<file path="config.mk">
export PLATFORM = ihp-sg13g2
export DESIGN_NAME = imm_ext_ctrl
export DESIGN_NICKNAME = d
export VERILOG_FILES = /design/src/rtl/imm_ext_ctrl.sv
export SDC_FILE = /design/constraint.sdc
export NUM_CORES = 1
export LEC_CHECK = 0
export BUFFER_PORTS_ARGS = -buffer_cell sg13g2_buf_2
export CAP_MARGIN = 20
export CORE_ASPECT_RATIO = 1.5
export CORE_MARGIN = 20
export CORE_UTILIZATION = 49
export CTS_CLUSTER_DIAMETER = 150
export DETAILED_ROUTE_END_ITERATION = 8
export GPL_TIMING_DRIVEN = 0
export PLACE_DENSITY = 0.74
export SYNTH_ARGS = -nofsm -noshare
export SYNTH_HDL_FRONTEND = slang
export SYNTH_SLANG_ARGS = --single-unit
</file>
<file path="constraint.sdc">
create_clock -name i_clock -period 1.2 [get_ports i_clock]
set_input_delay 0.06 -clock i_clock [delete_from_list [all_inputs] [get_ports i_clock]]
set_output_delay 0.06 -clock i_clock [all_outputs]
set_load 0.02 [all_outputs]
</file>
<file path="src/rtl/imm_ext_ctrl.sv">
// ---------------------------------------------------------------------------
// ImmExtCtrl: immediate-extension stage sitting between IF/ID and ID/EX.
// Decodes the extension kind of each incoming instruction at accept time and
// stores the extended immediate in a 2-entry in-order skid buffer, so the
// outputs come straight from registers.
//
// Ports
//   i_clock   : single clock, rising-edge active
//   i_reset   : synchronous active-high reset
//   i_valid   : upstream presents an instruction
//   i_instr   : instruction word (opcode [31:26], shamt [10:6], funct [5:0],
//               imm [15:0])
//   o_ready   : buffer can take an instruction this cycle
//   i_flush   : drop every buffered entry and the one presented this cycle
//   o_valid   : head entry is valid
//   i_ready   : downstream consumes the head entry
//   o_imm     : extended immediate of the head entry
//   o_kind    : extension kind of the head entry
//               (0 sign, 1 zero, 2 upper, 3 shamt)
// ---------------------------------------------------------------------------
module imm_ext_ctrl #(
  parameter int NB_DATA = 32,
  parameter int NB_IMM  = 16
) (
  input  logic               i_clock,
  input  logic               i_reset,
  input  logic               i_valid,
  input  logic [NB_DATA-1:0] i_instr,
  output logic               o_ready,
  input  logic               i_flush,
  output logic               o_valid,
  input  logic               i_ready,
  output logic [NB_DATA-1:0] o_imm,
  output logic [1:0]         o_kind
);

  typedef enum logic [1:0] {
    EMPTY = 2'd0,
    ONE   = 2'd1,
    FULL  = 2'd2
  } BufState;

  localparam logic [5:0] OP_SPECIAL = 6'h00;
  localparam logic [5:0] OP_ANDI    = 6'h0C;
  localparam logic [5:0] OP_ORI     = 6'h0D;
  localparam logic [5:0] OP_XORI    = 6'h0E;
  localparam logic [5:0] OP_LUI     = 6'h0F;
  localparam logic [5:0] FN_SLL     = 6'h00;
  localparam logic [5:0] FN_SRL     = 6'h02;
  localparam logic [5:0] FN_SRA     = 6'h03;

  localparam logic [1:0] KIND_SIGN  = 2'd0;
  localparam logic [1:0] KIND_ZERO  = 2'd1;
  localparam logic [1:0] KIND_UPPER = 2'd2;
  localparam logic [1:0] KIND_SHAMT = 2'd3;

  BufState r_state;
  BufState w_stateNext;

  logic [NB_DATA-1:0] r_headImm;
  logic [1:0]         r_headKind;
  logic [NB_DATA-1:0] r_tailImm;
  logic [1:0]         r_tailKind;

  logic [5:0]         w_opcode;
  logic [5:0]         w_funct;
  logic [4:0]         w_shamt;
  logic [NB_IMM-1:0]  w_imm;
  logic [NB_DATA-1:0] w_extImm;
  logic [1:0]         w_extKind;

  logic w_accept;
  logic w_emit;
  logic w_loadHeadNew;
  logic w_loadHeadTail;
  logic w_loadTail;
  logic w_unused;

  assign w_opcode = i_instr[NB_DATA-1 -: 6];
  assign w_funct  = i_instr[5:0];
  assign w_shamt  = i_instr[10:6];
  assign w_imm    = i_instr[NB_IMM-1:0];

  // The rs/rt register fields play no part in immediate extension.
  assign w_unused = &{1'b0, i_instr[NB_DATA-7:NB_IMM]};

  // Classify the incoming instruction and build its extended immediate.
  // Anything that is not a logical-immediate, LUI or constant shift falls
  // back to sign extension, including R-type instructions other than shifts.
  always_comb begin
    w_extImm  = {{(NB_DATA-NB_IMM){w_imm[NB_IMM-1]}}, w_imm};
    w_extKind = KIND_SIGN;
    if ((w_opcode == OP_ANDI) || (w_opcode == OP_ORI) || (w_opcode == OP_XORI)) begin
      w_extImm  = {{(NB_DATA-NB_IMM){1'b0}}, w_imm};
      w_extKind = KIND_ZERO;
    end else if (w_opcode == OP_LUI) begin
      w_extImm  = {w_imm, {(NB_DATA-NB_IMM){1'b0}}};
      w_extKind = KIND_UPPER;
    end else if ((w_opcode == OP_SPECIAL) &&
                 ((w_funct == FN_SLL) || (w_funct == FN_SRL) || (w_funct == FN_SRA))) begin
      w_extImm  = {{(NB_DATA-5){1'b0}}, w_shamt};
      w_extKind = KIND_SHAMT;
    end
  end

  // Next-state and handshake logic. Ready/valid depend only on the state
  // register. When an accept and an emit coincide in ONE, the new entry
  // replaces the head directly; in FULL the tail slides into the head on
  // emit. A flush wins over everything and suppresses all data loads.
  always_comb begin
    w_stateNext    = r_state;
    w_loadHeadNew  = 1'b0;
    w_loadHeadTail = 1'b0;
    w_loadTail     = 1'b0;
    o_ready        = (r_state != FULL);
    o_valid        = (r_state != EMPTY);
    w_accept       = i_valid && o_ready;
    w_emit         = o_valid && i_ready;

    if (i_flush) begin
      w_stateNext = EMPTY;
    end else begin
      case (r_state)
        EMPTY: begin
          if (w_accept) begin
            w_stateNext   = ONE;
            w_loadHeadNew = 1'b1;
          end
        end
        ONE: begin
          if (w_accept && w_emit) begin
            w_loadHeadNew = 1'b1;
          end else if (w_accept) begin
            w_stateNext = FULL;
            w_loadTail  = 1'b1;
          end else if (w_emit) begin
            w_stateNext = EMPTY;
          end
        end
        FULL: begin
          if (w_emit) begin
            w_stateNext    = ONE;
            w_loadHeadTail = 1'b1;
          end
        end
        default: begin
          w_stateNext = EMPTY;
        end
      endcase
    end
  end

  // State register.
  always_ff @(posedge i_clock) begin
    if (i_reset) begin
      r_state <= EMPTY;
    end else begin
      r_state <= w_stateNext;
    end
  end

  // Entry storage. Reset clears both slots so the head reads as zero.
  always_ff @(posedge i_clock) begin
    if (i_reset) begin
      r_headImm  <= '0;
      r_headKind <= KIND_SIGN;
      r_tailImm  <= '0;
      r_tailKind <= KIND_SIGN;
    end else begin
      if (w_loadHeadNew) begin
        r_headImm  <= w_extImm;
        r_headKind <= w_extKind;
      end else if (w_loadHeadTail) begin
        r_headImm  <= r_tailImm;
        r_headKind <= r_tailKind;
      end
      if (w_loadTail) begin
        r_tailImm  <= w_extImm;
        r_tailKind <= w_extKind;
      end
    end
  end

  assign o_imm  = r_headImm;
  assign o_kind = r_headKind;

endmodule

</file>
==> results of run 1 <==
==> where the power goes <==
group	internal [mW]	switching (mW)	total [mW]
Clock	2.02	0.849	2.87
Sequential	3.25	0.0259	3.28
Combinational	0.195	0.303	0.498
==> cell usage after synthesis, types with 3 or more instances <==
master | instances | area, sq um
a21o_1 | 9 | 114
a21oi_1 | 14 | 127
a221oi_1 | 36 | 523
and2_1 | 4 | 36.3
and3_1 | 3 | 38.1
buf_1 | 33 | 240
buf_2 | 7 | 63.5
dfrbpq_1 | 70 | 3430
inv_1 | 20 | 109
nand2_1 | 8 | 58.1
nand2b_1 | 4 | 36.3
nand3_1 | 80 | 726
nand3b_1 | 3 | 38.1
nand4_1 | 19 | 207
nor2_1 | 8 | 58.1
nor2b_1 | 4 | 36.3
nor3_1 | 25 | 227
nor4_1 | 6 | 65.3
o21ai_1 | 47 | 426
or2_1 | 3 | 27.2
or3_1 | 15 | 191
==> worst register-to-register path, delay by kind of cell (launching register included) <==
| family | cells | stage delay (ns) |
|---|---|---|
| flops | 1 | 0.20 |
| buf+inv | 4 | 0.44 |
| simple gates | 4 | 0.48 |
==> registers in the layout (all words and copies together) (netlist names) <==
name,cells
r_tailKind,2
r_state,2
r_tailImm,32
o_kind,2
o_imm,32
==> metal layers <==
metal   GRT usage (%)  vias up
Metal1              -     2138
Metal2           29.7     2116
Metal3           14.3      415
Metal4           1.47        9
Metal5              0        -
==> path summary, 6_finish.rpt <==
check,startpoint,end,slack [ns]
min,i_instr[5],r_tailImm[5]$_SDFFE_PP0P_,0.02
min reg2reg,r_tailImm[11]$_SDFFE_PP0P_,r_tailImm[11]$_SDFFE_PP0P_,0.29
max,r_state[1]$_SDFFE_PP0P_,o_imm[30]$_SDFFE_PP0P_,-0.02
max reg2reg,r_state[1]$_SDFFE_PP0P_,o_imm[30]$_SDFFE_PP0P_,-0.02
==> layout by cell type (no fill, tap or decap), drive strengths merged <==
cell / count
buf: 210
nand3: 80
tiehi: 70
dfrbpq: 70
o21ai: 47
a221oi: 36
inv: 32
nor3: 27
nand4: 19
or3: 15
a21oi: 14
dlygate4sd3: 13
a21o: 9
nor2: 9
nand2: 8
nor4: 7
nor2b: 5
and2: 4
nand2b: 4
or2: 3
and3: 3
nand3b: 3
mux2: 2
and4: 1
or4: 1
==> layout make-up <==
type / count / area (sq um) / share of cell area [%]
multi-input combinational: 297 / 3170 / 30.7
clock buffer: 17 / 749 / 7.26
sequential: 70 / 3430 / 33.3
clock inverter: 10 / 54.4 / 0.528
buffer: 43 / 499 / 4.84
inverter: 22 / 134 / 1.30
tie: 70 / 508 / 4.92
timing repair buffer: 163 / 1770 / 17.2
==> kinds of logic (layout without fill, tap and decap cells) <==
group	Yosys count	in the layout	share of synthesized area, %
flops	70	70	48.9
compound gates	106	106	17.0
simple gates	189	189	26.4
other cells	1	70	0.103
buf+inv	66	255	7.16
mux	2	2	0.517
==> repair_timing <==
action / in CTS / in global routing
pin swaps: 11 / 25
hold endpoints to repair: 23 / 2
gates resized for setup: 49 / 43
setup buffers: 38 / 16
hold buffers: 12 / 1
setup endpoints to repair: 62 / 64
==> stage by stage <==
step | setup TNS, ns | area [sq um] | utilization [%] | setup WS, ns | hold slack (ns)
5_1_grt | -1.18 | 10300 | 73.7 | -0.0810 | -0.00164
2_1_floorplan | 0 | 7520 | - | 0.126 | 0.119
3_5_place_dp | -14.79 | 8370 | 59.8 | -0.423 | 0.238
3_3_place_gp | -2.44 | 8070 | 57.7 | -0.147 | 0.238
6_report | -0.174 | 10300 | 73.7 | -0.0225 | 0.0235
4_1_cts | 0 | 9900 | 70.8 | 0.000304 | 0.00255
==> impl_summary.txt, run 1 <==
----------------------------------------------------
[Pwr]
  PwrDens ... 644 nW/um^2
  Design Power ... 6.64 mW
  Largest voltage drop on the vdd net ... around 8.3 mV
  Static leakage ... 316 nW

[Routing]
  Remaining routing DRC violations ... 0
  Antenna violation net count after detailed routing ... 0
  DR pass1 iterations ... 7
  Number of DRC markers after the initial detailed-route iteration ... between 500 and 600
  Topmost layer with routed signal wires ... Metal5
  Final routed wire length divided by cell count ... just over 30 microns
  Wirelength, routed ... roughly 21 mm
  Total routed wire length on the Metal2 layer ... 10.4 mm
  Routed Metal4 length ... 2.85 mm
  Vias per cell ... ~6.8
  DR WL Metal3 ... about 7.8 mm
  Number of vias after detailed routing ... about 4.7k

[Cells and area]
  Total inserted antenna cells ... 0
  NumNets Final ... between 700 and 800
  Area growth from synthesis to layout ... 47.1%
  Final Non-Filler Cells ... 692
  Fraction of final layout cells sized beyond drive strength 1 ... 21.5%
  Filler cell count ... 597

[Worst setup path]
  Worst path cell trace ... nor2b_2 > nand4_1 > buf_4 > nor4_2 > buf_2 > buf_8 > buf_8 > or3_1
  Crit path buf inv count ... 4
  Category of the worst setup path capture point ... flop
  Number of gates on the worst path with buffers counted ... 8
  Setup crit start kind ... flop
  Top cell family by delay on the critical path ... simple AND/OR/NAND/NOR gates
  Master of the slowest instance on the critical path ... dfrbpq_2
  Critical path arrival ... 1.41 ns
  Data required, critical path ... 1.38 ns
  Type of the worst setup path ... reg -> reg
  Maximum net fanout on the critical path ... 8
  Slowest cell delay on critical path ... 0.20 ns
  Critical Path Most Common Cell ... buf_8
  Worst Reg2Reg Path Length in Cells ... 8

[Clock network]
  Sink count of the clock tree ... 70
  Worst-Skew Late Latency ... about 0.30 ns
  CTS max path bufs ... 2
  Cell at the root of the clock tree ... buf_8
  CTS tree ... done
  Clock buffer count from CTS ... 17
  H-tree depth ... 4
  Register clock-pin slew on the reported worst setup and hold paths ... 0.03 ns

[STA]
  Worst relative slew slack ... around 83%
  Pins Over Slew Limit ... 0
  Worst Tran Pin Value ... about 0.44 ns
  Final worst slack ... -0.0225 ns
  Number of hold-slack violations in the final timing report ... 0
  Part of the cycle the worst path needs ... 102%
  Max Clock Skew ... approximately 0.013 ns
  Final period demand of the worst path ... around 1.2 ns
  Achievable frequency ... a little over 0.8 GHz
  Final setup viols ... 12
  Setup repair after global routing missed its margin ... true
  Number of max-fanout violations in the final report ... 1

[Floorplan]
  Core Footprint ... approximately 14000 sq um
  Die boundary height ... 187 microns
  Overall die area ... around 26000 sq um
  Tap Count ... 0
  DIE WIDTH ... approximately 140 microns
  Number of placed I/O pins ... 73
  Initial standard-cell utilization of the core ... 50.1%
  Std cell rows ... 38

[Run]
  Max-cap violations ... 0

[Hold path]
  Number of stages on the worst hold path ... 3
  HP Class ... in -> reg

[Place]
  Cell total after placement ... approximately 610
  Final weighted congestion in routability-driven placement ... approximately 0.52
  DPL Wire Length ... 14.6 mm
  Number of buffers inserted by port buffering ... 61

[Synth]
  Flop and latch count out of synthesis ... 70
  Ys flop type ... dfrbpq_1
  Post-synthesis cell area ... 7020 sq um
  Count of unique library cells instantiated by Yosys ... 32
  Mapped Avg Cell Area ... around 16 sq um
  Yosys synthesis warning count ... 1
  Post-synthesis instance total ... around 430
  Sequential-to-total area share from yosys stat ... between 40 and 50%

[Outcome]
  Violations in the final reports ... fanout limit, setup timing
  Result of the run ... finished with violations

[GRT]
  Vias in the first global route ... 4269
  First-pass GRT wire length ... roughly 30 mm
  Antenna violations before repair ... 0
  Total global-route track usage ... between 10 and 15%
  Residual overflow from global routing ... 0
  Largest net degree at the start of global routing ... 17

----------------------------------------------------
Note: power is estimated with default switching activity, not from simulation.
==> run 2: changes to the inputs <==
ABC_AREA = 1   (was not set)
CORE_ASPECT_RATIO = 0.8   (was 1.5)
PLACE_DENSITY = 0.75   (was 0.74)
SLEW_MARGIN = 0   (was not set)
==> run 2 against run 1 <==
Effect of this change: the flow finishes with violations (fanout limit); clock power shrank 41%; clock skew down 0.00093 ns; sequential share of layout area up 4.5 points; non-clock buffer count is 57 lower; first-iteration DRC count down 69%.
==> impl_summary.txt, run 2 <==
----------------------------------------------------
[Outcome]
  Result of the run ... finished with violations
  Violations in the final reports ... fanout limit

[STA]
  Number of hold-slack violations in the final timing report ... 0 (unchanged)
  Number of max-fanout violations in the final report ... 1 (unchanged)
  Final setup viols ... 0 (-12)
  Final period demand of the worst path ... 1.16 ns (-0.0623 ns)
  Final worst slack ... 0.0398 ns (+0.0623 ns)
  Final-layout worst hold slack ... 0.0269 ns (+0.00344 ns)
  Max Clock Skew ... 0.0119 ns (-0.000926 ns)
  Achievable frequency ... 0.862 GHz (+5.4%)
  Part of the cycle the worst path needs ... 96.7% (-5.2 points)
  Worst relative slew slack ... 90.3% (+7.7 points)
  Pins Over Slew Limit ... 0 (unchanged)
  Worst Tran Pin Value ... 0.243 ns (-0.194 ns)

[Cells and area]
  Area growth from synthesis to layout ... 33.7%
  Area of combinational cells with multiple inputs ... 2900 sq um (-8.4%)
  NumNets Final ... 703 (-2.5%)
  Fraction of final layout cells sized beyond drive strength 1 ... 24.3% (+2.8 points)
  Filler cell count ... 669 (+12%)
  Sequential cell area ... 3430 sq um (unchanged)
  Most frequent cells in the layout ... nand2_1 (142), buf_2 (80), tiehi (70), dfrbpq_1 (68), a21oi_1 (54)
  Total inserted antenna cells ... 0 (unchanged)
  Most common cell after layout, fill and taps aside ... nand2_1
  Final core occ ... 68.0% (-5.8 points)

[Floorplan]
  Number of placed I/O pins ... 73 (unchanged)
  Initial standard-cell utilization of the core ... 50.8% (+0.69 points)
  Std cell rows ... 27 (-29%)
  DIE WIDTH ... 172 microns (+25%)
  Tap Count ... 0 (unchanged)
  Core Footprint ... 13400 sq um (-4.4%)
  Die boundary height ... 145 microns (-22%)
  Overall die area ... 25000 sq um (-2.9%)

[Worst setup path]
  Maximum net fanout on the critical path ... 8 (unchanged)
  Type of the worst setup path ... in -> reg
  Data required, critical path ... 1.41 ns (+0.03 ns)
  Critical path arrival ... 1.37 ns (-0.04 ns)
  Worst Reg2Reg Path Length in Cells ... 7 (-1)
  Category of the worst setup path capture point ... flop
  Setup crit start kind ... primary input

[Synth]
  Post-synthesis cell area ... 6800 sq um (-3.1%)
  Ys flop type ... dfrbpq_1
  Share of the synthesized area in the top cell type ... 50.5% (+1.6 points)
  Ranking of synthesized cells by area ... dfrbpq_1 (50%), nand2_1 (15%), a21oi_1 (7.5%)
  Commonest cells in the netlist ... nand2_1 (144), dfrbpq_1 (70), a21oi_1 (56)
  Largest family of logic cells by synthesized area ... simple AND/OR/NAND/NOR gates
  Flop and latch count out of synthesis ... 70 (unchanged)
  Simple-gate share of the synthesized area ... 25.4% (-1.0 points)
  Leading cell type by number of instances after synthesis ... nand2_1
  Parity-gate share of the synthesized area counting xor and xnor cells ... 0% (unchanged)
  Sequential-to-total area share from yosys stat ... 50.5% (+1.6 points)
  Synth area leader ... dfrbpq_1
  Mapped Avg Cell Area ... 14.7 sq um (-8.8%)
  Post-synthesis instance total ... 461 (+6.2%)
  Yosys synthesis warning count ... 1 (unchanged)
  Fraction of the mapped netlist area in compound gates ... 17.1% (+0.093 points)
  Post-synthesis mux area share ... 0% (-0.52 points)
  Count of unique library cells instantiated by Yosys ... 24 (-25%)

[Clock network]
  Cell at the root of the clock tree ... buf_4
  Register clock-pin slew on the reported worst setup and hold paths ... 0.03 ns (about the same)
  CTS max path bufs ... 2 (unchanged)
  CTS tree ... done
  Sink count of the clock tree ... 70 (unchanged)
  Clock buffer count from CTS ... 17 (unchanged)
  Worst-Skew Late Latency ... 0.34 ns (+0.04 ns)
  H-tree depth ... 4 (unchanged)

[Run]
  Max-cap violations ... 0 (unchanged)

[Routing]
  DR pass1 iterations ... 4 (-3)
  Routed Metal4 length ... 664 microns (-77%)
  Remaining routing DRC violations ... 0 (unchanged)
  Total routed wire length on the Metal2 layer ... 8.23 mm (-21%)
  Final routed wire length divided by cell count ... 24.2 microns (-20%)
  Number of DRC markers after the initial detailed-route iteration ... 172 (-69%)
  Vias per cell ... 5.41 (-20%)
  Wirelength, routed ... 16.3 mm (-22%)
  Antenna violation net count after detailed routing ... 0 (unchanged)
  Number of vias after detailed routing ... 3649 (-22%)
  DR WL Metal3 ... 7.41 mm (-4.7%)

[Pwr]
  PwrDens ... 607 nW/um^2 (-5.7%)
  Largest voltage drop on the vdd net ... 21.0 mV (+150%)
  Static leakage ... 327 nW (+3.6%)
  Design Power ... 5.52 mW (-17%)

[Place]
  DPL Wire Length ... 12.4 mm (-15%)
  Setup slack after placement ... -0.321 ns (+0.102 ns)
  Final weighted congestion in routability-driven placement ... 0.537 (+4.0%)
  Number of buffers inserted by port buffering ... 61 (unchanged)

[GRT]
  Antenna violations before repair ... 0 (unchanged)
  Total global-route track usage ... 8.85% (-1.9 points)
  Vias in the first global route ... 3687 (-14%)
  First-pass GRT wire length ... 24.7 mm (-17%)
  Largest net degree at the start of global routing ... 17 (unchanged)
  Residual overflow from global routing ... 0 (unchanged)

[Hold path]
  HP Class ... in -> reg
  Number of stages on the worst hold path ... 5 (+2)

----------------------------------------------------
## run 2: cell types whose count changed after synthesis, moves of 6 or more
cell	previous run	this run
nand4_1	19	0
nand2_2	0	19
a21oi_1	14	56
buf_1	33	16
a21oi_2	0	16
nand3_1	80	33
nor4_1	6	0
a21o_1	9	0
nand2_1	8	144
o21ai_1	47	41
or3_1	15	0
nor3_1	25	0
a221oi_1	36	1
## run 2: cells by family (layout without fill, tap and decap cells)
| logic type | count (synthesis) | count (layout) |
|---|---|---|
| and+or+nand+nor | 215 | 215 |
| AOI/OAI and AO/OA | 117 | 117 |
| DFF | 70 | 70 |
| buffers and inverters | 58 | 202 |
| other | 1 | 70 |
## run 2: metrics by stage
stage | cells | setup TNS, ns | instance area [sq um]
floorplan | 530 | 0 | 7300
global placement | 591 | 0 | 7850
detailed placement | 623 | -9.01 | 8080
CTS | 668 | 0 | 8910
global route | 674 | -0.0103 | 9090
finish | 674 | 0 | 9090
## run 2: per-layer routing
layer   part of all wire [%]  track usage, %
Metal4                   4.1           0.126
Metal3                    45            14.7
Metal5                 0.074               0
Metal2                    50            21.2
## run 2: area by class of cell
type                       instances  area share (%)
tie                               70            5.59
multi-input combinational        332            31.9
clock buffer                      17            4.31
sequential                        70            37.8
buffer                            32            4.19
timing repair buffer             117            13.9
inverter                          26            1.72
clock inverter                    10           0.599
## run 2: path summary, 6_finish.rpt
path,slack [ns],end,startpoint
setup / recovery,0.04,r_tailImm[18]$_SDFFE_PP0P_,i_reset
hold / removal,0.03,o_imm[21]$_SDFFE_PP0P_,i_instr[5]
setup reg to reg,0.04,r_tailImm[10]$_SDFFE_PP0P_,r_state[1]$_SDFFE_PP0P_
hold reg to reg,0.31,o_kind[1]$_SDFFE_PP0P_,o_kind[1]$_SDFFE_PP0P_
## run 2: where the power goes
group | total (mW) | switching, mW | internal (mW)
sequential | 3.29 | 0.0288 | 3.26
clock | 1.70 | 0.670 | 1.03
combinational | 0.523 | 0.311 | 0.212
## run 2: what timing repair did
action | 4_1_cts | 5_1_grt
endpoints found under the hold margin | 27 | 3
hold buffers | 16 | 2
endpoints found under the setup margin | 44 | 55
pin swaps | 2 | 3
resized for setup | 24 | 25
setup buffers | 2 | 4
gates cloned | 0 | 0
## run 2: critical path, stage by stage
cell and delay, ns:
dlygate4sd3_1 0.36, buf_1 0.14, inv_1 0.07, buf_1 0.19, buf_1 0.15, buf_1 0.21, o21ai_1 0.11, a21oi_2 0.07
==> run 3: changes to the inputs <==
==> constraint.sdc (replaced) <==
create_clock -name i_clock -period 1.2 [get_ports i_clock]
set_input_delay 0.12 -clock i_clock [delete_from_list [all_inputs] [get_ports i_clock]]
set_output_delay 0.12 -clock i_clock [all_outputs]
set_load 0.02 [all_outputs]
==> run 3 against run 2 <==
Effect of this change: the run still ends with fanout limit unresolved; clock-buffer cell count did not move; flip-flop and latch count did not move; global-route usage fell by 0.095 points; sequential share of layout area rose by 0.47 points; fmax fell by 0.38%; critical endpoint is now o_imm[26]$_SDFFE_PP0P_; largest power group unchanged.
==> impl_summary.txt, run 3 (same netlist as run 2, synthesis figures left out) <==
----------------------------------------------------
[Clock network]
  Sink count of the clock tree ... 70 (unchanged)
  Cell at the root of the clock tree ... buf_4
  CTS max path bufs ... 2 (unchanged)
  Clock buffer count from CTS ... 17 (unchanged)
  CTS tree ... done
  Worst-Skew Late Latency ... 0.34 ns (about the same)
  H-tree depth ... 4 (unchanged)
  Register clock-pin slew on the reported worst setup and hold paths ... 0.03 ns (about the same)

[Place]
  DPL Wire Length ... 12.4 mm (unchanged)
  Final weighted congestion in routability-driven placement ... 0.537 (unchanged)
  Setup slack after placement ... -0.358 ns (-0.0369 ns)
  Number of buffers inserted by port buffering ... 61 (unchanged)
  Cell total after placement ... 623 (unchanged)
  Post-place instance area ... 8080 sq um (unchanged)

[Worst setup path]
  Source of the worst register-to-register timing path ... r_state[1]$_SDFFE_PP0P_
  Register-to-register path setup slack ... 0.06 ns (+0.02 ns)
  Setup crit start kind ... primary input
  Maximum net fanout on the critical path ... 8 (unchanged)
  Data required, critical path ... 1.41 ns (about the same)
  Type of the worst setup path ... in -> reg
  Reg-to-reg critical path endpoint ... o_imm[26]$_SDFFE_PP0P_
  Worst Reg2Reg Path Length in Cells ... 11 (+4)
  Category of the worst setup path capture point ... flop
  Critical path arrival ... 1.38 ns (about the same)

[STA]
  Accumulated negative setup slack ... 0 ns (unchanged)
  Achievable frequency ... 0.859 GHz (-0.38%)
  Part of the cycle the worst path needs ... 97.0% (+0.37 points)
  Pins Over Slew Limit ... 0 (unchanged)
  Number of hold-slack violations in the final timing report ... 0 (unchanged)
  Final worst slack ... 0.0354 ns (-0.00439 ns)
  Final-layout worst hold slack ... 0.0344 ns (+0.00750 ns)
  Worst relative slew slack ... 90.4% (+0.11 points)
  Worst Tran Pin Value ... 0.240 ns (-0.00283 ns)
  Max Clock Skew ... 0.00617 ns (-0.00571 ns)
  Number of max-fanout violations in the final report ... 1 (unchanged)
  Final setup viols ... 0 (unchanged)
  Final period demand of the worst path ... 1.16 ns (+0.00439 ns)

[Hold path]
  Worst hold endpoint ... r_tailImm[7]$_SDFFE_PP0P_
  HP Class ... in -> reg
  Worst hold path startpoint ... i_instr[7]
  Number of stages on the worst hold path ... 3 (-2)

[Floorplan]
  Number of placed I/O pins ... 73 (unchanged)
  Tap Count ... 0 (unchanged)
  Overall die area ... 25000 sq um (unchanged)
  DIE WIDTH ... 172 microns (unchanged)
  Initial standard-cell utilization of the core ... 50.8% (unchanged)
  Std cell rows ... 27 (unchanged)
  Die boundary height ... 145 microns (unchanged)
  Core Footprint ... 13400 sq um (unchanged)

[Cells and area]
  Most frequent cells in the layout ... nand2_1 (142), buf_2 (78), tiehi (70), dfrbpq_1 (68), a21oi_1 (54)
  Final Non-Filler Cells ... 667 (-1.0%)
  Most common cell after layout, fill and taps aside ... nand2_1
  Total inserted antenna cells ... 0 (unchanged)
  Fraction of final layout cells sized beyond drive strength 1 ... 24.4% (+0.11 points)
  NumNets Final ... 696 (-1.0%)
  Final instance area ... 8980 sq um (-1.2%)
  Final core occ ... 67.1% (-0.83 points)
  Filler cell count ... 667 (-0.30%)
  Area growth from synthesis to layout ... 32.1%

[GRT]
  Total global-route track usage ... 8.75% (-0.095 points)
  Antenna violations before repair ... 0 (unchanged)
  Residual overflow from global routing ... 0 (unchanged)
  Vias in the first global route ... 3661 (-0.71%)
  First-pass GRT wire length ... 24.3 mm (-1.5%)
  Largest net degree at the start of global routing ... 17 (unchanged)

[Routing]
  Number of vias after detailed routing ... 3661 (+0.33%)
  Remaining routing DRC violations ... 0 (unchanged)
  Number of DRC markers after the initial detailed-route iteration ... 195 (+13%)
  DR pass1 iterations ... 4 (unchanged)
  Wirelength, routed ... 16.2 mm (-0.80%)
  Antenna violation net count after detailed routing ... 0 (unchanged)
  Final routed wire length divided by cell count ... 24.3 microns (+0.24%)
  Vias per cell ... 5.49 (+1.4%)

[Pwr]
  Static leakage ... 334 nW (+2.2%)
  Design Power ... 5.50 mW (-0.24%)
  Largest voltage drop on the vdd net ... 21.3 mV (+1.1%)
  PwrDens ... 613 nW/um^2 (+0.99%)

[Outcome]
  Violations in the final reports ... fanout limit
  Result of the run ... finished with violations

[Run]
  Max-cap violations ... 0 (unchanged)

----------------------------------------------------
-- run 3: cell count changes in the layout (fill, tap and decap cells not counted) --
| cell | before | now |
|---|---|---|
| buf_4 | 6 | 7 |
| dlygate4sd3_1 | 18 | 11 |
| buf_2 | 80 | 78 |
| buf_1 | 34 | 35 |
-- run 3: critical path, stage by stage --
cell and delay [ns]:
dlygate4sd3_1 0.36, buf_2 0.09, nor2_1 0.08, nand2_2 0.12, buf_8 0.11, buf_8 0.08, buf_8 0.08, buf_8 0.08
nand2_1 0.04, nand3_1 0.11, nand2_2 0.06, a21oi_2 0.03
-- run 3: worst max path at each step --
stage | from | end | slack (ns) | cells past startpoint
after floorplan | r_state[1]$_SDFFE_PP0P_ | o_imm[27]$_SDFFE_PP0P_ | 0.26 | 9
after global placement | i_instr[1] | o_imm[27]$_SDFFE_PP0P_ | 0.07 | 12
after detailed placement | i_instr[30] | o_imm[27]$_SDFFE_PP0P_ | -0.36 | 13
after CTS | r_state[1]$_SDFFE_PP0P_ | o_imm[26]$_SDFFE_PP0P_ | 0.004 | 11
after global routing | r_state[1]$_SDFFE_PP0P_ | o_imm[19]$_SDFFE_PP0P_ | -0.001 | 10
final | i_flush | o_imm[26]$_SDFFE_PP0P_ | 0.04 | 12
-- run 3: cell type report --
type / count / area [sq um] / area share [%]
Sequential cell: 70 / 3430 / 38.2
Multi-Input combinational cell: 332 / 2900 / 32.3
Timing Repair Buffer: 110 / 1150 / 12.8
Tie cell: 70 / 508 / 5.66
Clock buffer: 17 / 392 / 4.37
Buffer: 32 / 386 / 4.30
Inverter: 26 / 156 / 1.74
Clock inverter: 10 / 54.4 / 0.606
-- run 3: power by group --
group | internal, mW | switching, mW | total [mW]
Clock | 1.03 | 0.672 | 1.70
Combinational | 0.199 | 0.310 | 0.509
Sequential | 3.26 | 0.0288 | 3.29
-- run 3: what timing repair did --
action / CTS / global route
endpoints found under the setup margin: 46 / 53
gates resized for setup: 25 / 24
hold endpoints to repair: 8 / 6
pin swaps: 2 / 4
hold buffers: 5 / 6
setup buffers: 2 / 4
-- run 3: layer usage --
layer	track usage [%]	part of all wire [%]	up-vias	wire, microns
Metal2	20.6	50	1661	8130
Metal3	14.8	46	104	7480
Metal4	0.126	3.5	0	573
Metal1	-	-	1896	-
Metal5	0	0	-	0
